Note: the PDK is modified. The flow below ran on IHP SG13G2 with a modified .lib file, in which the cells' delays, pin capacitances and power were randomly rescaled. The results are therefore not those of the original IHP SG13G2. The other PDK files (.lef, .gds, wire RC) are unchanged.

### config.mk
export PLATFORM = ihp-sg13g2
export DESIGN_NAME = nabp_angle_sequencer_flat
export DESIGN_NICKNAME = d
export VERILOG_FILES = /design/src/rtl/nabp_angle_sequencer_if.sv /design/src/rtl/nabp_angle_sequencer.sv /design/src/flat_wrapper.sv
export SDC_FILE = /design/constraint.sdc
export NUM_CORES = 1
export LEC_CHECK = 0
export ABC_AREA = 1
export BUFFER_PORTS_ARGS = -buffer_cell sg13g2_buf_2
export CAP_MARGIN = 20
export CORE_ASPECT_RATIO = 0.8
export CORE_MARGIN = 20
export CORE_UTILIZATION = 50
export DETAILED_ROUTE_END_ITERATION = 10
export LIB_FILES = /design/modified/sg13g2_stdcell_typ_1p20V_25C.lib
export MAX_ROUTING_LAYER = Metal4
export PLACE_DENSITY = 0.79
export REMOVE_ABC_BUFFERS = 1
export SLEW_MARGIN = 20
export SYNTH_ARGS = -nofsm -noshare
export SYNTH_HDL_FRONTEND = slang
export SYNTH_SLANG_ARGS = --single-unit
### constraint.sdc
create_clock -name clk -period 2.2 [get_ports clk]
set_input_delay 0.11 -clock clk [delete_from_list [all_inputs] [get_ports clk]]
set_output_delay 0.11 -clock clk [all_outputs]
set_load 0.01 [all_outputs]
### src/rtl/nabp_angle_sequencer_if.sv
// Host handshake between the angle sequencer and the swap controller's host port.
// The sequencer drives angles (master); the swap controller requests them (slave).
interface nabp_angle_sequencer_if #(
  parameter int kAngleLength = 8
) ();
  logic [kAngleLength-1:0] hs_angle;
  logic                    hs_has_next_angle;
  logic                    hs_next_angle;
  logic                    hs_next_angle_ack;

  modport master (
    output hs_angle,
    output hs_has_next_angle,
    output hs_next_angle_ack,
    input  hs_next_angle
  );

  modport slave (
    input  hs_angle,
    input  hs_has_next_angle,
    input  hs_next_angle_ack,
    output hs_next_angle
  );
endinterface

### src/rtl/nabp_angle_sequencer.sv
// Projection-angle sequencer: latches a (start, step, count) schedule on a start kick,
// hands out one angle per handshake with modulo wrap, then waits for pr_done.
module nabp_angle_sequencer #(
  parameter int kAngleLength = 8,
  parameter int kAngleMax    = 180
) (
  input  logic                    clk,
  input  logic                    reset,
  input  logic                    start,
  input  logic [kAngleLength-1:0] cfg_angle_start,
  input  logic [kAngleLength-1:0] cfg_angle_step,
  input  logic [kAngleLength-1:0] cfg_angle_count,
  input  logic                    pr_done,
  nabp_angle_sequencer_if.master  hs,
  output logic                    busy,
  output logic                    done,
  output logic                    cfg_error,
  output logic [kAngleLength-1:0] issued_count
);

  localparam int w = kAngleLength;
  localparam logic [w:0] angle_max = (w+1)'(kAngleMax);

  typedef enum logic [1:0] {
    idle_s,
    issue_s,
    drain_s,
    done_s
  } state_t;

  state_t         state_q;
  state_t         next_state;
  logic [w-1:0]   angle_q;
  logic [w-1:0]   step_q;
  logic [w-1:0]   remaining_q;
  logic [w-1:0]   issued_q;
  logic           cfg_error_q;
  logic           zero_done_q;

  logic           ack;
  logic           has_next;
  logic           load_cfg;
  logic           advance;
  logic           cfg_error_d;
  logic           zero_done_d;

  // Both operands are below kAngleMax, so a single conditional subtract is a full modulo.
  function automatic logic [w-1:0] wrap_add(input logic [w-1:0] a, input logic [w-1:0] b);
    logic [w:0] sum;
    sum = {1'b0, a} + {1'b0, b};
    if (sum >= angle_max) sum = sum - angle_max;
    return sum[w-1:0];
  endfunction

  function automatic logic cfg_illegal(input logic [w-1:0] first, input logic [w-1:0] step);
    return ({1'b0, first} >= angle_max) || (step == '0) || ({1'b0, step} >= angle_max);
  endfunction

  always_comb begin
    next_state  = state_q;
    ack         = 1'b0;
    has_next    = 1'b0;
    load_cfg    = 1'b0;
    advance     = 1'b0;
    cfg_error_d = 1'b0;
    zero_done_d = 1'b0;
    case (state_q)
      idle_s: begin
        if (start) begin
          if (cfg_illegal(cfg_angle_start, cfg_angle_step)) begin
            cfg_error_d = 1'b1;
          end else if (cfg_angle_count == '0) begin
            zero_done_d = 1'b1;
          end else begin
            load_cfg   = 1'b1;
            next_state = issue_s;
          end
        end
      end
      issue_s: begin
        has_next = 1'b1;
        ack      = hs.hs_next_angle;
        if (ack) begin
          advance = 1'b1;
          if (remaining_q == w'(1)) next_state = drain_s;
        end
      end
      drain_s: begin
        if (pr_done) next_state = done_s;
      end
      done_s: begin
        next_state = idle_s;
      end
      default: begin
        next_state = idle_s;
      end
    endcase
  end

  always_ff @(posedge clk) begin
    if (reset) begin
      state_q     <= idle_s;
      angle_q     <= '0;
      step_q      <= '0;
      remaining_q <= '0;
      issued_q    <= '0;
      cfg_error_q <= 1'b0;
      zero_done_q <= 1'b0;
    end else begin
      state_q     <= next_state;
      cfg_error_q <= cfg_error_d;
      zero_done_q <= zero_done_d;
      if (load_cfg) begin
        angle_q     <= cfg_angle_start;
        step_q      <= cfg_angle_step;
        remaining_q <= cfg_angle_count;
        issued_q    <= '0;
      end else if (advance) begin
        angle_q     <= wrap_add(angle_q, step_q);
        remaining_q <= remaining_q - w'(1);
        issued_q    <= issued_q + w'(1);
      end
    end
  end

  // A zero-count schedule completes from idle, so done has two sources.
  assign hs.hs_angle          = angle_q;
  assign hs.hs_has_next_angle = has_next;
  assign hs.hs_next_angle_ack = ack;
  assign busy                 = (state_q != idle_s);
  assign done                 = (state_q == done_s) || zero_done_q;
  assign cfg_error            = cfg_error_q;
  assign issued_count         = issued_q;

endmodule
### src/flat_wrapper.sv
// flat-port wrapper written by rule: the top's interface ports become plain ports
module nabp_angle_sequencer_flat 
#(
  parameter int kAngleLength = 8,
  parameter int kAngleMax    = 180
)
  (clk, reset, start, cfg_angle_start, cfg_angle_step, cfg_angle_count, pr_done, busy, done, cfg_error, issued_count, hs_hs_angle, hs_hs_has_next_angle, hs_hs_next_angle_ack, hs_hs_next_angle);
  nabp_angle_sequencer_if #(.kAngleLength(kAngleLength)) hs_i ();
  input  logic clk;
  input  logic reset;
  input  logic start;
  input  logic [kAngleLength-1:0] cfg_angle_start;
  input  logic [kAngleLength-1:0] cfg_angle_step;
  input  logic [kAngleLength-1:0] cfg_angle_count;
  input  logic pr_done;
  output logic busy;
  output logic done;
  output logic cfg_error;
  output logic [kAngleLength-1:0] issued_count;
  output wire logic [$bits(hs_i.hs_angle)-1:0] hs_hs_angle;
  output wire logic [$bits(hs_i.hs_has_next_angle)-1:0] hs_hs_has_next_angle;
  output wire logic [$bits(hs_i.hs_next_angle_ack)-1:0] hs_hs_next_angle_ack;
  input wire logic [$bits(hs_i.hs_next_angle)-1:0] hs_hs_next_angle;
  assign hs_hs_angle = hs_i.hs_angle;
  assign hs_hs_has_next_angle = hs_i.hs_has_next_angle;
  assign hs_hs_next_angle_ack = hs_i.hs_next_angle_ack;
  assign hs_i.hs_next_angle = hs_hs_next_angle;
  nabp_angle_sequencer #(.kAngleLength(kAngleLength), .kAngleMax(kAngleMax)) u_core (.clk(clk), .reset(reset), .start(start), .cfg_angle_start(cfg_angle_start), .cfg_angle_step(cfg_angle_step), .cfg_angle_count(cfg_angle_count), .pr_done(pr_done), .hs(hs_i), .busy(busy), .done(done), .cfg_error(cfg_error), .issued_count(issued_count));
endmodule
### ihp-sg13g2_excerpts/config.mk
# From ihp-sg13g2/config.mk (excerpt)
# A value set with ?= is a default, which the design's own settings replace.
export DONT_USE_CELLS += \
sg13g2_lgcp_1 \
sg13g2_sighold \
sg13g2_slgcp_1 \
sg13g2_dfrbp_2
export CORE_MARGIN ?= 17.5
export PLACE_DENSITY ?= 0.65
export MIN_ROUTING_LAYER    ?= Metal2
export MAX_ROUTING_LAYER    ?= Metal5
### ihp-sg13g2_excerpts/tech.lef
# From ihp-sg13g2/lef/sg13g2_tech.lef (excerpt)
LAYER Metal2
  TYPE ROUTING ;
  DIRECTION VERTICAL ;
  PITCH 0.48 ;
  WIDTH 0.20 ;
END Metal2
LAYER Metal3
  TYPE ROUTING ;
  DIRECTION HORIZONTAL ;
  PITCH 0.42 ;
  WIDTH 0.20 ;
END Metal3
LAYER Metal4
  TYPE ROUTING ;
  DIRECTION VERTICAL ;
  PITCH 0.48 ;
  WIDTH 0.20 ;
END Metal4
LAYER Metal5
  TYPE ROUTING ;
  DIRECTION HORIZONTAL ;
  PITCH 0.42 ;
  WIDTH 0.20 ;
END Metal5
# From ihp-sg13g2/lef/sg13g2_stdcell.lef (excerpt)
SITE CoreSite
  CLASS CORE ;
  SIZE 0.48 BY 3.78 ;
END CoreSite
### ihp-sg13g2_excerpts/setRC.tcl
# From ihp-sg13g2/setRC.tcl (excerpt)
# Resistance in kohm and capacitance in pF, per um of wire. Final timing uses extracted values instead.
set_layer_rc -layer Metal2 -resistance 2.53519E-03 -capacitance 1.69121E-04
set_layer_rc -layer Metal3 -resistance 1.54329E-03 -capacitance 1.82832E-04
set_layer_rc -layer Metal4 -resistance 6.31424E-04 -capacitance 1.66454E-04
set_layer_rc -layer Metal5 -resistance 6.84051E-04 -capacitance 8.57431E-05
set_wire_rc -signal -resistance 2.07259E-03 -capacitance 1.73072E-04
set_wire_rc -clock -resistance 2.48603E-03 -capacitance 1.44812E-04
### ihp-sg13g2_excerpts/modified/cells.lib
/* modified .lib: these are not the original PDK's values */
/* Excerpt of the modified library that the flow read. Cells: for some kinds of gate, the type with
   the most total area after synthesis (run 1). Some cells of the worst setup path after synthesis
   (run 1) are included. Delay tables are given for some arcs of that path, cut to the rows and
   columns near its slews and loads. Of an arc's conditions, only those that set its delay on the
   path are kept. Further tables are examples, with their first few index points only. Everything
   else is left out. */
/* /design/modified/sg13g2_stdcell_typ_1p20V_25C.lib (modified) */
library (sg13g2_stdcell_typ_1p20V_25C) {
  delay_model : table_lookup;
  capacitive_load_unit (1,pf);
  leakage_power_unit : "1pW";
  time_unit : "1ns";
  voltage_unit : "1V";
  nom_voltage : 1.2;
  power_lut_template (POWER_7x7ds1) {
    variable_1 : input_transition_time;
    variable_2 : total_output_net_capacitance;
  }
  lu_table_template (TIMING_DELAY_7x7ds1) {
    variable_1 : input_net_transition;
    variable_2 : total_output_net_capacitance;
  }
  power_lut_template (passive_POWER_7x1ds1) {
    variable_1 : input_transition_time;
  }
  cell (sg13g2_a21oi_1) {
    area : 9.072;
    cell_leakage_power : 130.504;
    pin (Y) {
      direction : "output";
      function : "!((A1*A2)+B1)";
      max_capacitance : 0.3;
      timing () {
        related_pin : "A1";
        timing_sense : negative_unate;
        timing_type : combinational;
        cell_rise (TIMING_DELAY_7x7ds1) {
          index_1 ("0.0186, 0.0966");
          index_2 ("0.001, 0.0234");
          values ( \
            "0.0567613, 0.216231", \
            "0.0879038, 0.255506" \
          );
        }
      }
      internal_power () {
        related_pin : "B1";
        rise_power (POWER_7x7ds1) {
          index_1 ("0.0186, 0.0966");
          index_2 ("0.001, 0.0234");
          values ( \
            "0.00233707, 0.00280336", \
            "0.00227512, 0.00254401" \
          );
        }
      }
    }
    pin (A1) {
      direction : "input";
      capacitance : 0.0030742;
      rise_capacitance : 0.00304564;
      fall_capacitance : 0.00310276;
    }
    pin (A2) {
      direction : "input";
      capacitance : 0.00311048;
      rise_capacitance : 0.00315774;
      fall_capacitance : 0.00306322;
    }
    pin (B1) {
      direction : "input";
      capacitance : 0.00293586;
      rise_capacitance : 0.00300778;
      fall_capacitance : 0.00286395;
    }
  }
  cell (sg13g2_and2_1) {
    area : 9.072;
    cell_leakage_power : 159.628;
    pin (X) {
      direction : "output";
      function : "(A*B)";
      max_capacitance : 0.3;
      timing () {
        related_pin : "A";
        timing_sense : positive_unate;
        timing_type : combinational;
        cell_rise (TIMING_DELAY_7x7ds1) {
          index_1 ("0.0186, 0.0966");
          index_2 ("0.001, 0.0234");
          values ( \
            "0.0722643, 0.147239", \
            "0.107351, 0.183387" \
          );
        }
      }
    }
    pin (A) {
      direction : "input";
      capacitance : 0.00244086;
      rise_capacitance : 0.0024426;
      fall_capacitance : 0.00243911;
    }
    pin (B) {
      direction : "input";
      capacitance : 0.00243468;
      rise_capacitance : 0.00248592;
      fall_capacitance : 0.00238343;
    }
  }
  cell (sg13g2_buf_1) {
    area : 7.2576;
    cell_leakage_power : 151.134;
    pin (X) {
      direction : "output";
      function : "A";
      max_capacitance : 0.3;
      timing () {
        related_pin : "A";
        timing_sense : positive_unate;
        timing_type : combinational;
        cell_rise (TIMING_DELAY_7x7ds1) {
          index_1 ("0.0186, 0.0966");
          index_2 ("0.001, 0.0234");
          values ( \
            "0.05318, 0.123387", \
            "0.0887825, 0.159674" \
          );
        }
      }
    }
    pin (A) {
      direction : "input";
      capacitance : 0.00285187;
      rise_capacitance : 0.00288884;
      fall_capacitance : 0.0028149;
    }
  }
  cell (sg13g2_dfrbpq_1) {
    area : 48.9888;
    cell_leakage_power : 765.774;
    pin (Q) {
      direction : "output";
      function : "IQ";
      max_capacitance : 0.3;
      timing () {
        related_pin : "CLK";
        timing_sense : non_unate;
        timing_type : rising_edge;
        cell_fall (TIMING_DELAY_7x7ds1) {
          index_1 ("0.0186, 0.0966");
          index_2 ("0.001, 0.0234");
          values ( \
            "0.188228, 0.255124", \
            "0.234111, 0.301161" \
          );
        }
      }
    }
    pin (CLK) {
      direction : "input";
      capacitance : 0.00329592;
      rise_capacitance : 0.00353353;
      fall_capacitance : 0.00301871;
      internal_power () {
        rise_power (passive_POWER_7x1ds1) {
          index_1 ("0.0186, 0.0966");
          values ( \
            "0.0108259, 0.0104473" \
          );
        }
      }
    }
    pin (D) {
      direction : "input";
      capacitance : 0.00168935;
      rise_capacitance : 0.00167734;
      fall_capacitance : 0.00170137;
    }
    pin (RESET_B) {
      direction : "input";
      capacitance : 0.00605313;
      rise_capacitance : 0.00606494;
      fall_capacitance : 0.00604327;
    }
    ff (IQ,IQN) {
      clear : "RESET_B'";
      clocked_on : "CLK";
      next_state : "D";
    }
  }
  cell (sg13g2_inv_1) {
    area : 5.4432;
    cell_leakage_power : 46.6224;
    pin (Y) {
      direction : "output";
      function : "!(A)";
      max_capacitance : 0.3;
    }
    pin (A) {
      direction : "input";
      capacitance : 0.00326889;
      rise_capacitance : 0.00332789;
      fall_capacitance : 0.00320991;
    }
  }
  cell (sg13g2_inv_2) {
    area : 7.2576;
    pin (Y) {
      direction : "output";
      function : "!(A)";
      max_capacitance : 0.6;
      timing () {
        related_pin : "A";
        timing_sense : negative_unate;
        timing_type : combinational;
        cell_fall (TIMING_DELAY_7x7ds1) {
          index_1 ("0.0186, 0.0966, 0.174");
          index_2 ("0.001, 0.0468, 0.078");
          values ( \
            "0.0330483, 0.136884, 0.202758", \
            "0.0653566, 0.223946, 0.296126", \
            "0.0820578, 0.288773, 0.373619" \
          );
        }
      }
    }
    pin (A) {
      direction : "input";
      capacitance : 0.00646936;
      rise_capacitance : 0.0065851;
      fall_capacitance : 0.00635362;
    }
  }
  cell (sg13g2_nand2_1) {
    area : 7.2576;
    cell_leakage_power : 72.3086;
    pin (Y) {
      direction : "output";
      function : "!(A*B)";
      max_capacitance : 0.3;
      timing () {
        related_pin : "A";
        timing_sense : negative_unate;
        timing_type : combinational;
        cell_fall (TIMING_DELAY_7x7ds1) {
          index_1 ("0.0966, 0.174");
          index_2 ("0.001, 0.0234, 0.039");
          values ( \
            "0.101099, 0.316294, 0.439638", \
            "0.125626, 0.384288, 0.516063" \
          );
        }
      }
    }
    pin (A) {
      direction : "input";
      capacitance : 0.0034054;
      rise_capacitance : 0.00345462;
      fall_capacitance : 0.00335618;
    }
    pin (B) {
      direction : "input";
      capacitance : 0.00351418;
      rise_capacitance : 0.00365332;
      fall_capacitance : 0.00337504;
    }
  }
  cell (sg13g2_nor2_1) {
    area : 7.2576;
    cell_leakage_power : 75.4604;
    pin (Y) {
      direction : "output";
      function : "!(A+B)";
      max_capacitance : 0.3;
      internal_power () {
        related_pin : "B";
        rise_power (POWER_7x7ds1) {
          index_1 ("0.0186, 0.0966");
          index_2 ("0.001, 0.0234");
          values ( \
            "0.00246908, 0.0029309", \
            "0.00237688, 0.00265092" \
          );
        }
      }
    }
    pin (A) {
      direction : "input";
      capacitance : 0.00307109;
      rise_capacitance : 0.0030423;
      fall_capacitance : 0.00309987;
    }
    pin (B) {
      direction : "input";
      capacitance : 0.00294825;
      rise_capacitance : 0.0030227;
      fall_capacitance : 0.00287379;
    }
  }
  cell (sg13g2_nor2b_1) {
    area : 9.072;
    pin (Y) {
      direction : "output";
      function : "!(A+!B_N)";
      max_capacitance : 0.3;
      timing () {
        related_pin : "A";
        timing_sense : negative_unate;
        timing_type : combinational;
        cell_fall (TIMING_DELAY_7x7ds1) {
          index_1 ("0.0186, 0.0966");
          index_2 ("0.001, 0.0234");
          values ( \
            "0.0301736, 0.101723", \
            "0.0594493, 0.165307" \
          );
        }
      }
    }
    pin (A) {
      direction : "input";
      capacitance : 0.00295271;
      rise_capacitance : 0.00302735;
      fall_capacitance : 0.00287808;
    }
    pin (B_N) {
      direction : "input";
      capacitance : 0.00228859;
      rise_capacitance : 0.00231909;
      fall_capacitance : 0.0022581;
    }
  }
  cell (sg13g2_o21ai_1) {
    area : 9.072;
    cell_leakage_power : 160.833;
    pin (Y) {
      direction : "output";
      function : "!((A1+A2)*B1)";
      max_capacitance : 0.3;
      timing () {
        related_pin : "A1";
        timing_sense : negative_unate;
        timing_type : combinational;
        cell_rise (TIMING_DELAY_7x7ds1) {
          index_1 ("0.0186, 0.0966, 0.174");
          index_2 ("0.001, 0.0234");
          values ( \
            "0.135688, 0.453963", \
            "0.193557, 0.519745", \
            "0.231185, 0.576043" \
          );
        }
      }
    }
    pin (A1) {
      direction : "input";
      capacitance : 0.00350641;
      rise_capacitance : 0.00360275;
      fall_capacitance : 0.00341008;
    }
    pin (A2) {
      direction : "input";
      capacitance : 0.00347422;
      rise_capacitance : 0.00366864;
      fall_capacitance : 0.00327981;
    }
    pin (B1) {
      direction : "input";
      capacitance : 0.00333802;
      rise_capacitance : 0.0034316;
      fall_capacitance : 0.00324443;
    }
  }
  cell (sg13g2_tiehi) {
    area : 7.2576;
    cell_leakage_power : 43.5496;
    pin (L_HI) {
      direction : "output";
      function : "1";
    }
  }
  cell (sg13g2_xor2_1) {
    area : 14.5152;
    cell_leakage_power : 125.676;
    pin (X) {
      direction : "output";
      function : "(A^B)";
      max_capacitance : 0.3;
      timing () {
        related_pin : "B";
        timing_sense : positive_unate;
        timing_type : combinational;
        when : "!A";
        cell_rise (TIMING_DELAY_7x7ds1) {
          index_1 ("0.0966, 0.174");
          index_2 ("0.001, 0.0234");
          values ( \
            "0.212352, 0.473672", \
            "0.254936, 0.516408" \
          );
        }
      }
    }
    pin (A) {
      direction : "input";
      capacitance : 0.00660706;
      rise_capacitance : 0.0066857;
      fall_capacitance : 0.00652841;
    }
    pin (B) {
      direction : "input";
      capacitance : 0.00590595;
      rise_capacitance : 0.00599929;
      fall_capacitance : 0.00581262;
    }
  }
}
(results with the modified .lib)
### Use of the excerpt's cells after synthesis (run 1)

Instances and area
* dfrbpq_1: count 36, area 1763.6 um^2
* nor2_1: count 55, area 399.2 um^2
* a21oi_1: count 25, area 226.8 um^2
* inv_1: count 33, area 179.6 um^2
* nor2b_1: count 19, area 172.4 um^2
* nand2_1: count 16, area 116.1 um^2
* xor2_1: count 7, area 101.6 um^2
* and2_1: count 7, area 63.5 um^2
* buf_1: count 6, area 43.5 um^2
* inv_2: count 3, area 21.8 um^2
* o21ai_1: count 2, area 18.1 um^2
* tiehi: count 1, area 7.3 um^2
* types not in the excerpt (14): count 76, area 814.3 um^2
* all cells: count 286, area 3927.8 um^2

### Cell delays on the worst setup path before layout (run 1)

No wires, ideal clock.

* path type: register to register
* launch clock arrival: 0.0000 ns

Arcs
* dfrbpq_1: pins CLK -> Q, edge in and out rise -> fall, slew at the input 0.0000 ns, fanout 4, load 0.0213 pF, cell delay 0.2378 ns, output arrival 0.2378 ns
* nor2_2: pins B -> Y, edge in and out fall -> rise, slew at the input 0.0886 ns, fanout 2, load 0.0096 pF, cell delay 0.1109 ns, output arrival 0.3487 ns
* inv_2: pins A -> Y, edge in and out rise -> fall, slew at the input 0.0947 ns, fanout 1, load 0.0060 pF, cell delay 0.0817 ns, output arrival 0.4304 ns
* a21oi_2: pins A1 -> Y, edge in and out fall -> rise, slew at the input 0.0545 ns, fanout 2, load 0.0089 pF, cell delay 0.0945 ns, output arrival 0.5249 ns
* nor2b_1: pins A -> Y, edge in and out rise -> fall, slew at the input 0.0799 ns, fanout 1, load 0.0056 pF, cell delay 0.0733 ns, output arrival 0.5982 ns
* nor2b_2: pins A -> Y, edge in and out fall -> rise, slew at the input 0.0501 ns, fanout 2, load 0.0089 pF, cell delay 0.0877 ns, output arrival 0.6859 ns
* nor2b_1: pins A -> Y, edge in and out rise -> fall, slew at the input 0.0824 ns, fanout 1, load 0.0056 pF, cell delay 0.0745 ns, output arrival 0.7603 ns
* nor2b_2: pins A -> Y, edge in and out fall -> rise, slew at the input 0.0508 ns, fanout 2, load 0.0119 pF, cell delay 0.1008 ns, output arrival 0.8611 ns
* nor2b_2: pins A -> Y, edge in and out rise -> fall, slew at the input 0.0987 ns, fanout 1, load 0.0056 pF, cell delay 0.0661 ns, output arrival 0.9272 ns
* nor2b_2: pins A -> Y, edge in and out fall -> rise, slew at the input 0.0433 ns, fanout 2, load 0.0119 pF, cell delay 0.0976 ns, output arrival 1.0248 ns
* xor2_1: pins B -> X, edge in and out rise -> rise, slew at the input 0.0970 ns, fanout 2, load 0.0082 pF, cell delay 0.2966 ns, output arrival 1.3215 ns
* nor2b_2: pins A -> Y, edge in and out rise -> fall, slew at the input 0.2077 ns, fanout 2, load 0.0087 pF, cell delay 0.0990 ns, output arrival 1.4205 ns
* nor2_2: pins B -> Y, edge in and out fall -> rise, slew at the input 0.0724 ns, fanout 2, load 0.0097 pF, cell delay 0.1041 ns, output arrival 1.5246 ns
* inv_2: pins A -> Y, edge in and out rise -> fall, slew at the input 0.0917 ns, fanout 3, load 0.0121 pF, cell delay 0.1010 ns, output arrival 1.6256 ns
* a21oi_2: pins A1 -> Y, edge in and out fall -> rise, slew at the input 0.0706 ns, fanout 6, load 0.0214 pF, cell delay 0.1473 ns, output arrival 1.7729 ns
* nand2_1: pins A -> Y, edge in and out rise -> fall, slew at the input 0.1474 ns, fanout 1, load 0.0031 pF, cell delay 0.1397 ns, output arrival 1.9126 ns
* a21oi_1: pins A2 -> Y, edge in and out fall -> rise, slew at the input 0.1172 ns, fanout 1, load 0.0033 pF, cell delay 0.1236 ns, output arrival 2.0361 ns
* inv_1: pins A -> Y, edge in and out rise -> fall, slew at the input 0.1068 ns, fanout 1, load 0.0031 pF, cell delay 0.0931 ns, output arrival 2.1292 ns
* a21oi_1: pins A1 -> Y, edge in and out fall -> rise, slew at the input 0.0623 ns, fanout 1, load 0.0017 pF, cell delay 0.0792 ns, output arrival 2.2084 ns

* arrival: 2.2084 ns
* data required time: 2.0401 ns
* path slack: -0.1683 ns

(results with the modified .lib)
==> results of run 1 <==
kinds of logic (layout without fill, tap and decap cells):
logic type             after synthesis  in the layout
XOR/XNOR                            10             10
flip-flops                          36             36
buffers and inverters               42            168
AND/OR/NAND/NOR                    156            156
other                                1             36
AO/OA/AOI/OAI                       41             41
stage by stage:
step	std cells	util	hold slack, ns	cell area, sq um	TNS (ns)
after floorplan	315	-	0.176	4140	-10.20
after global placement	423	0.673	0.383	5030	-1.55
after detailed placement	423	0.673	0.385	5030	-2.28
after CTS	444	0.708	0.116	5290	-2.02
after global routing	447	0.716	0.108	5350	-3.98
final	447	0.716	0.130	5350	-2.72
critical path, stage by stage, from the launching register on:
cell      delay (ns)
dfrbpq_2        0.25
nor2_2          0.11
inv_2           0.08
a21oi_2         0.15
nor2b_2         0.09
nor2b_2         0.11
buf_1           0.11
xnor2_1         0.19
nor2_1          0.13
nor2_1          0.17
nor2b_2         0.23
nor2_2          0.11
inv_2           0.09
a21oi_2         0.14
nor2_2          0.16
inv_1           0.10
a21oi_1         0.11
inv_1           0.11
a21oi_1         0.10
routing by layer:
metal / up-vias / share of wire / track usage / routed length [um]
Metal5: - / 0 / - / 0
Metal1: 1248 / - / - / -
Metal3: 73 / 0.40 / 0.114 / 3600
Metal2: 975 / 0.54 / 0.204 / 4860
Metal4: 0 / 0.056 / 0.00172 / 503
registers in the layout, summed over array words and instances, names as in the netlist:
name / count
u_core.state_q: 2
u_core.zero_done_q: 1
u_core.step_q: 8
u_core.remaining_q: 8
u_core.cfg_error: 1
u_core.issued_count: 8
u_core.hs.hs_angle: 8
final timing paths:
path	from	endpoint	slack [ns]	cells after the start
min reg2reg	u_core.issued_count[0]$_SDFFE_PP0P_	u_core.issued_count[0]$_SDFFE_PP0P_	0.44	2
min	cfg_angle_start[1]	u_core.hs.hs_angle[1]$_SDFFE_PP0P_	0.13	3
max	u_core.hs.hs_angle[1]$_SDFFE_PP0P_	u_core.hs.hs_angle[2]$_SDFFE_PP0P_	-0.51	18
max reg2reg	u_core.hs.hs_angle[1]$_SDFFE_PP0P_	u_core.hs.hs_angle[2]$_SDFFE_PP0P_	-0.51	18
cell usage after synthesis (all sizes together):
cell type  count
nand4          1
buf            6
a21oi         27
and3           1
nand3b         1
dfrbpq        36
nor3          27
and2           7
o21ai          2
a22oi         10
nor2b         28
nor4           7
nor2          60
inv           36
nand2         19
nand2b         2
tiehi          1
nand3          3
xor2           7
a221oi         2
xnor2          3
report_power, final:
group / switching [mW] / internal (mW)
combinational: 0.152 / 0.150
clock: 0.175 / 0.232
sequential: 0.0195 / 0.914
total: 0.347 / 1.30
repair_timing:
action / in CTS / in global routing
cloned: 0 / 0
endpoints found under the hold margin: 0 / 0
pin swaps: 5 / 13
setup buffers: 9 / 5
setup endpoints to repair: 7 / 9
resized for setup: 10 / 10
cells in the final DEF, fill, tap and decap left out:
| cell type | instances |
|---|---|
| buf_1 | 63 |
| buf_2 | 58 |
| nor2_1 | 52 |
| tiehi | 36 |
| dfrbpq_1 | 33 |
| inv_1 | 32 |
| nor3_1 | 26 |
| a21oi_1 | 22 |
| nor2b_1 | 15 |
| nand2_1 | 14 |
| nor2b_2 | 13 |
| buf_4 | 11 |
| a22oi_1 | 10 |
| nor2_2 | 8 |
| xor2_1 | 7 |
| nor4_1 | 7 |
| and2_1 | 6 |
| nand2_2 | 5 |
| a21oi_2 | 5 |
| inv_2 | 3 |
| xnor2_1 | 3 |
| nand3_1 | 3 |
| dfrbpq_2 | 3 |
| o21ai_1 | 2 |
| nand2b_1 | 2 |
| a221oi_1 | 2 |
| inv_4 | 1 |
| nor3_2 | 1 |
| and3_1 | 1 |
| and2_2 | 1 |
| nand4_1 | 1 |
| nand3b_1 | 1 |
layout make-up:
type / instances / share of cell area
multi-input cells: 207 / 0.368
clock buffers: 13 / 0.0312
inverters: 36 / 0.0387
tie cells: 36 / 0.0488
repair buffers: 119 / 0.182
flip-flops and latches: 36 / 0.331
==> flow_summary.toml, run 1 <==
[outcome]
outcome = "finished, violations left"
violations = "negative setup slack"

[timing]
max-slew-margin-rel = 0.850
worstMarginPinSlew_ns = 0.375
setup_viol = 6
drv_fanout = 0
drv_slew = 0
fin_ws_ns = -0.505
max_freq_ghz = 0.370
hold_viol_final = 0
fin_crit_sh = 1.23
rsz0062_at_grt = "true"
clock_skew_ns = 0.00653
period_needed_ns = 2.71

[clocking]
clockBufferDepth = 2
path_clk_slew_ns = 0.05
cts_sinks = 36
htree_levels = 3
clock_latency_ns = 0.26
hold_buffers = 0
cts_root_buf = "buf_4"
cts_tree = "built"
cts_buffers = 9

[synthesis]
synth_simple_gate_area_frac = 0.345
synth_area_leaders = "dfrbpq_1 45%, nor2_1 10%, nor3_1 6.2%"
synth_top_area_share = 0.449
syn_inst = 286
synth-xor-area-share = 0.0370
synth-seq-cells = 36
synth_warnings = 1
synth_area_sq_mm = 0.00393
ys_seq_area_frac = 0.449
synth.distinct_cells = 26
synth_area_leader_cell = "dfrbpq_1"
muxShareOfSynthArea = 0
synth_comb_area_leader = "simple AND/OR/NAND/NOR gates"
avgSynthCellArea_sq_um = 13.7
synth_compound_area_frac = 0.105

[global_routing]
grt_usage = 0.107
antenna_found_initial = 0
grt_max_degree = 9
grt_pass1_vias = 2391
gr-total-overflow = 0
grt_pass1_wl_um = 14200

[floorplanning]
io_pins = 50
rows = 20
die-area_sq_mm = 0.0166
n_tap_cell = 0
die_y_um = 119
core_sq_mm = 0.00748
start_util = 0.525
die_w_um = 139

[critical_path]
required_ns = 2.29
endpoint_kind = "flop"
criticalPathCategory = "flop to flop"
worst-path-max-fanout = 6
cp-start-kind = "flop"
critical_path_arrival_ns = 2.80

[finish]
fin_nets = 474
multi_input_area_sq_mm = 0.00197
final_layout_size_suffix_gt1_frac = 0.244
seq_area_sq_mm = 0.00177
diodes = 0
syn_to_final_growth_pct = 36.2
fill_cells = 388

[power_and_ir_drop]
p_total_mw = 1.64
p_leak_nw = 149
ir_worst_vdd_mv = 3.46
powerDensity_mw_per_mm2 = 307

[route]
dr.pass1.iters = 4
drt_iter0_markers = 103
drtAntennaViolNets = 0
num_vias = 2296
route.detailed.drc = 0
wl_per_cell_um = 20.1
wl_um = 8960
via_per_inst = 5.14

[placement]
place_hpwl_um = 6980
finalWeightedCongestion = 0.617
io_buffers = 49
dp_slack_ns = -0.393

[flow_run]
cap_violations = 0

[worst_hold_path]
hp-class = "input pin to flop"
Power figures use the tool's default switching activity.
==> inputs of run 2 (changes only) <==
--- a/config.mk
+++ b/config.mk
@@ -9,7 +9,6 @@
 export BUFFER_PORTS_ARGS = -buffer_cell sg13g2_buf_2
 export CAP_MARGIN = 20
 export CORE_ASPECT_RATIO = 0.8
-export CORE_MARGIN = 20
 export CORE_UTILIZATION = 50
 export DETAILED_ROUTE_END_ITERATION = 10
 export LIB_FILES = /design/modified/sg13g2_stdcell_typ_1p20V_25C.lib
(results with the modified .lib)
==> flow_summary.toml, run 2 (synthesized netlist as in run 1, its figures left out) <==
[timing]
worstMarginPinSlew_ns = 0.273
period_needed_ns = 2.70
hold_viol_final = 0
max_freq_ghz = 0.371
rsz0062_at_grt = "true"
tns_ns = -3.07
clock_skew_ns = 0.00740
fin_ws_ns = -0.497
setup_viol = 8
max-slew-margin-rel = 0.891
drv_slew = 0
fin_crit_sh = 1.23
drv_fanout = 0

[finish]
mostFrequentLayoutCells = "89 x buf_1, 61 x buf_2, 51 x nor2_1"
syn_to_final_growth_pct = 40.8
diodes = 0
fill_cells = 361
final_cell_area_sq_mm = 0.00553
fin_nets = 501
final_layout_size_suffix_gt1_frac = 0.230
final_common_cell = "buf_1"

[power_and_ir_drop]
ir_worst_vdd_mv = 2.73
clockPowerShare = 0.248
powerDensity_mw_per_mm2 = 305
p_sw_frac = 0.221
p_leak_nw = 144
comb_power_share = 0.198
seqPwrFrac = 0.554
power_switching_mw = 0.372
cell_internal_pwr_mw = 1.31

[floorplanning]
die_y_um = 114
rows = 20
die-area_sq_mm = 0.0153
n_tap_cell = 0
io_pins = 50
core_sq_mm = 0.00744
die_w_um = 134
start_util = 0.528

[global_routing]
grt_usage = 0.131
grt_pass1_vias = 2521
gr-total-overflow = 0
antenna_found_initial = 0
grt_pass1_wl_um = 15600
grt_max_degree = 9

[route]
num_vias = 2533
via_per_inst = 5.34
wl_per_cell_um = 20.9
wl_um = 9920
drt_iter0_markers = 165
drtAntennaViolNets = 0
wl_metal4_um = 592
routed-wl-metal3_um = 4120
route.detailed.drc = 0
dr.pass1.iters = 4
drt-metal2-wl_um = 5210

[outcome]
outcome = "finished, violations left"
violations = "negative setup slack"

[clocking]
clock_latency_ns = 0.27
cts_sinks = 36
cts_tree = "built"
cts_root_buf = "buf_4"
path_clk_slew_ns = 0.05
cts_buffers = 9
htree_levels = 3
clockBufferDepth = 2

[critical_path]
cp_top_family = "simple AND/OR/NAND/NOR gates"
worstPathBufferInverterCount = 3
worst-path-max-fanout = 5
crit_path_max_incr_delay_ns = 0.23
endpoint_kind = "flop"
rr_worst_depth = 18
regToRegSetupSlack_ns = -0.50
required_ns = 2.30
cp-start-kind = "flop"
crit_path_cell_trace = "and2_1, nor2_2, nor2b_2, nor2b_2, nor2b_1, nor2b_2, buf_1, xor2_1, nor2_1, nor2b_2, nor2_2, inv_2, a21oi_2, nor2_2, buf_1, nor2_2, nand2b_1, a21oi_1"
critical_path_arrival_ns = 2.80
slowest_stage = "dfrbpq_1"
criticalPathCategory = "flop to flop"
path_depth = 18

[placement]
post_dp_cell_area_sq_mm = 0.00492
io_buffers = 49
finalWeightedCongestion = 0.603
place_hpwl_um = 7060

[flow_run]
cap_violations = 0

[worst_hold_path]
holdPathStages = 3
hp-class = "input pin to flop"
## run 2: metal layers
metal	track usage	vias up	share of wire
Metal1	-	1296	-
Metal2	0.252	1135	0.53
Metal3	0.137	102	0.42
Metal4	0.00159	0	0.060
Metal5	-	-	0
## run 2: cell type report
| class | instances | area [sq um] | area share |
|---|---|---|---|
| clock buffers | 13 | 167 | 0.0302 |
| tie cells | 36 | 261 | 0.0472 |
| multi-input cells | 207 | 1960 | 0.355 |
| inverters | 36 | 205 | 0.0371 |
| flip-flops and latches | 36 | 1770 | 0.320 |
| repair buffers | 146 | 1160 | 0.210 |
## run 2: worst reg2reg max path: cells and delay by family, from the launching register on
family          cells  stage delay, ns
flops               1            0.23
simple gates       12            1.54
buf+inv             3            0.30
compound gates      2            0.27
xor+xnor            1            0.21
## run 2: power by group through the flow
stage                     Sequential, mW  Combinational (mW)  Clock [mW]
after floorplan                    0.943               0.153           0
after global placement             0.943               0.258           0
after detailed placement           0.944               0.265           0
after CTS                          0.933               0.311       0.421
after global routing               0.936               0.366       0.455
final                              0.934               0.333       0.419
## run 2: final timing paths
path                                                     startpoint                             endpoint
worst max register to register        u_core.step_q[2]$_SDFFE_PP0P_   u_core.hs.hs_angle[3]$_SDFFE_PP0P_
worst min-delay path                              cfg_angle_step[3]        u_core.step_q[3]$_SDFFE_PP0P_
worst min register to register  u_core.issued_count[3]$_SDFFE_PP0P_  u_core.issued_count[3]$_SDFFE_PP0P_
worst max-delay path                  u_core.step_q[2]$_SDFFE_PP0P_   u_core.hs.hs_angle[3]$_SDFFE_PP0P_
## run 2: metrics by stage
step                hold slack, ns  power (mW)  cells  setup slack (ns)  utilization
floorplan                    0.176        1.10    315            -0.725            -
global placement             0.383        1.20    410            -0.320        0.662
detailed placement           0.381        1.21    410            -0.409        0.662
CTS                         0.0976        1.66    463            -0.417        0.729
global route                0.0857        1.76    474            -0.738        0.743
finish                       0.101        1.69    474            -0.497        0.743
## run 2: repair_timing
| item | CTS | global route |
|---|---|---|
| cloned | 0 | 0 |
| resized for setup | 12 | 9 |
| endpoints found under the setup margin | 7 | 9 |
| hold buffers | 0 | 0 |
| setup buffers | 40 | 14 |
| pin swaps | 12 | 14 |
==> inputs of run 3 (changes only) <==
--- a/config.mk
+++ b/config.mk
@@ -10,12 +10,13 @@
 export CAP_MARGIN = 20
 export CORE_ASPECT_RATIO = 0.8
 export CORE_UTILIZATION = 50
+export CTS_BUF_LIST = sg13g2_buf_2
 export DETAILED_ROUTE_END_ITERATION = 10
 export LIB_FILES = /design/modified/sg13g2_stdcell_typ_1p20V_25C.lib
 export MAX_ROUTING_LAYER = Metal4
 export PLACE_DENSITY = 0.79
 export REMOVE_ABC_BUFFERS = 1
-export SLEW_MARGIN = 20
+export SLEW_MARGIN = 25
 export SYNTH_ARGS = -nofsm -noshare
 export SYNTH_HDL_FRONTEND = slang
 export SYNTH_SLANG_ARGS = --single-unit
(results with the modified .lib)
==> flow_summary.toml, run 3 (synthesized netlist as in run 1, its figures left out) <==
[outcome]
outcome = "finished, violations left"
violations = "negative setup slack"

[route]
dr.pass1.iters = 4
num_vias = 2339
drt_iter0_markers = 196
routed-wl-metal3_um = 3840
via_per_inst = 5.21
wl_per_cell_um = 20.5
route.detailed.drc = 0
wl_um = 9210
wl_metal4_um = 465
top_layer = "Metal4"
drt-metal2-wl_um = 4900
drtAntennaViolNets = 0

[floorplanning]
core_sq_mm = 0.00744
n_tap_cell = 0
start_util = 0.528
die-area_sq_mm = 0.0153
die_y_um = 114
die_w_um = 134
io_pins = 50
rows = 20

[critical_path]
critical_path_arrival_ns = 2.86
crit_path_frequent_cell = "buf_1"
rr_worst_depth = 22
required_ns = 2.35
regToRegSetupSlack_ns = -0.51
slowest_stage = "xnor2_1"
crit_path_cell_trace = "nor2_2, inv_2, a21oi_2, nor2b_2, nor2b_2, buf_1, xnor2_1, nor2_2, nor2_2, buf_1, buf_1, buf_1, buf_1, buf_1, buf_1, buf_1, buf_1, nor2b_2, nor2b_1, nor3_1, nor2b_1, nor2_1"
worst-path-max-fanout = 3
r2r-end = "u_core.hs.hs_angle[5]$_SDFFE_PP0P_"
endpoint_kind = "flop"
cp-start-kind = "flop"
criticalPathCategory = "flop to flop"
crit_path_max_incr_delay_ns = 0.28
r2r_start = "u_core.hs.hs_angle[1]$_SDFFE_PP0P_"

[worst_hold_path]
hp-class = "input pin to flop"
hp-start = "cfg_angle_step[4]"
min_to = "u_core.step_q[4]$_SDFFE_PP0P_"
holdPathStages = 3

[placement]
place_hpwl_um = 7060
io_buffers = 49
finalWeightedCongestion = 0.603
dp.cells = 410
dp_slack_ns = -0.409
post_dp_cell_area_sq_mm = 0.00492

[finish]
fin_cells = 449
fill_cells = 391
mostFrequentLayoutCells = "67 x buf_2, 67 x buf_1, 49 x nor2_1"
fin_nets = 476
final_layout_size_suffix_gt1_frac = 0.252
diodes = 0
final_util = 0.715
final_cell_area_sq_mm = 0.00532
syn_to_final_growth_pct = 35.4

[timing]
period_needed_ns = 2.71
tns_ns = -2.79
fin_ws_ns = -0.515
clock_skew_ns = 0.00832
worstMarginPinSlew_ns = 0.315
rsz0062_at_grt = "true"
drv_slew = 0
fin_hold_ws_ns = 0.0726
setup_viol = 6
max_freq_ghz = 0.368
fin_crit_sh = 1.23
max-slew-margin-rel = 0.874
drv_fanout = 0
hold_viol_final = 0

[global_routing]
grt_usage = 0.119
grt_pass1_wl_um = 14400
antenna_found_initial = 0
grt_pass1_vias = 2368
grt_max_degree = 9
gr-total-overflow = 0

[clocking]
clock_latency_ns = 0.29
htree_levels = 3
cts_sinks = 36
clockBufferDepth = 2
path_clk_slew_ns = 0.08
cts_root_buf = "buf_2"
hold_buffers = 0
cts_buffers = 9
cts_tree = "built"

[power_and_ir_drop]
ir_worst_vdd_mv = 3.28
p_leak_nw = 147
cell_internal_pwr_mw = 1.20
p_sw_frac = 0.225
power_switching_mw = 0.349
p_total_mw = 1.55
comb_power_share = 0.197
clockPowerShare = 0.205
seqPwrFrac = 0.598
powerDensity_mw_per_mm2 = 292

[flow_run]
cap_violations = 0
==> run 3: cell count changes in the layout (fill, tap and decap cells not counted), sizes merged <==
cell / change
buf: -25
==> run 3: cell type report <==
class | instances | area [sq um] | share of cell area
multi-input cells | 207 | 1980 | 0.373
flip-flops and latches | 36 | 1770 | 0.333
repair buffers | 121 | 976 | 0.184
tie cells | 36 | 261 | 0.0491
inverters | 36 | 209 | 0.0392
clock buffers | 13 | 118 | 0.0222
==> run 3: metal layers <==
metal,up-vias,track usage
Metal1,1247,-
Metal2,1013,0.225
Metal3,79,0.130
Metal4,0,0
Metal5,-,-
==> run 3: timing repair <==
item                       CTS  global route
gates resized for setup     12            13
pin swaps                    7            15
setup buffers               14            15
cloned                       0             0
setup endpoints to repair    7             7
==> run 3: how the worst max path moves through the flow <==
stage                                                   from                                  to  slack (ns)  cells past startpoint
after floorplan                            cfg_angle_step[2]  u_core.hs.hs_angle[6]$_SDFFE_PP0P_       -0.73                     13
after global placement    u_core.hs.hs_angle[1]$_SDFFE_PP0P_  u_core.hs.hs_angle[3]$_SDFFE_PP0P_       -0.32                     18
after detailed placement  u_core.hs.hs_angle[1]$_SDFFE_PP0P_  u_core.hs.hs_angle[2]$_SDFFE_PP0P_       -0.41                     18
after CTS                 u_core.hs.hs_angle[1]$_SDFFE_PP0P_  u_core.hs.hs_angle[3]$_SDFFE_PP0P_       -0.41                     18
after global routing      u_core.hs.hs_angle[1]$_SDFFE_PP0P_  u_core.hs.hs_angle[6]$_SDFFE_PP0P_       -0.77                     20
final                     u_core.hs.hs_angle[1]$_SDFFE_PP0P_  u_core.hs.hs_angle[5]$_SDFFE_PP0P_       -0.51                     22
==> run 3: power by group through the flow <==
stage | registers, mW | logic, mW | clock network [mW]
after global routing | 0.929 | 0.337 | 0.349
after CTS | 0.927 | 0.285 | 0.322
after detailed placement | 0.944 | 0.265 | 0
after floorplan | 0.943 | 0.153 | 0
final | 0.928 | 0.306 | 0.318
after global placement | 0.943 | 0.258 | 0
==> run 3: critical path: cells and delay by family (launching register included) <==
family                 cells  cell delay [ns]
buffers and inverters     10             0.82
AND/OR/NAND/NOR           10             1.10
AO/OA/AOI/OAI              1             0.11
flip-flops                 1             0.26
XOR/XNOR                   1             0.28
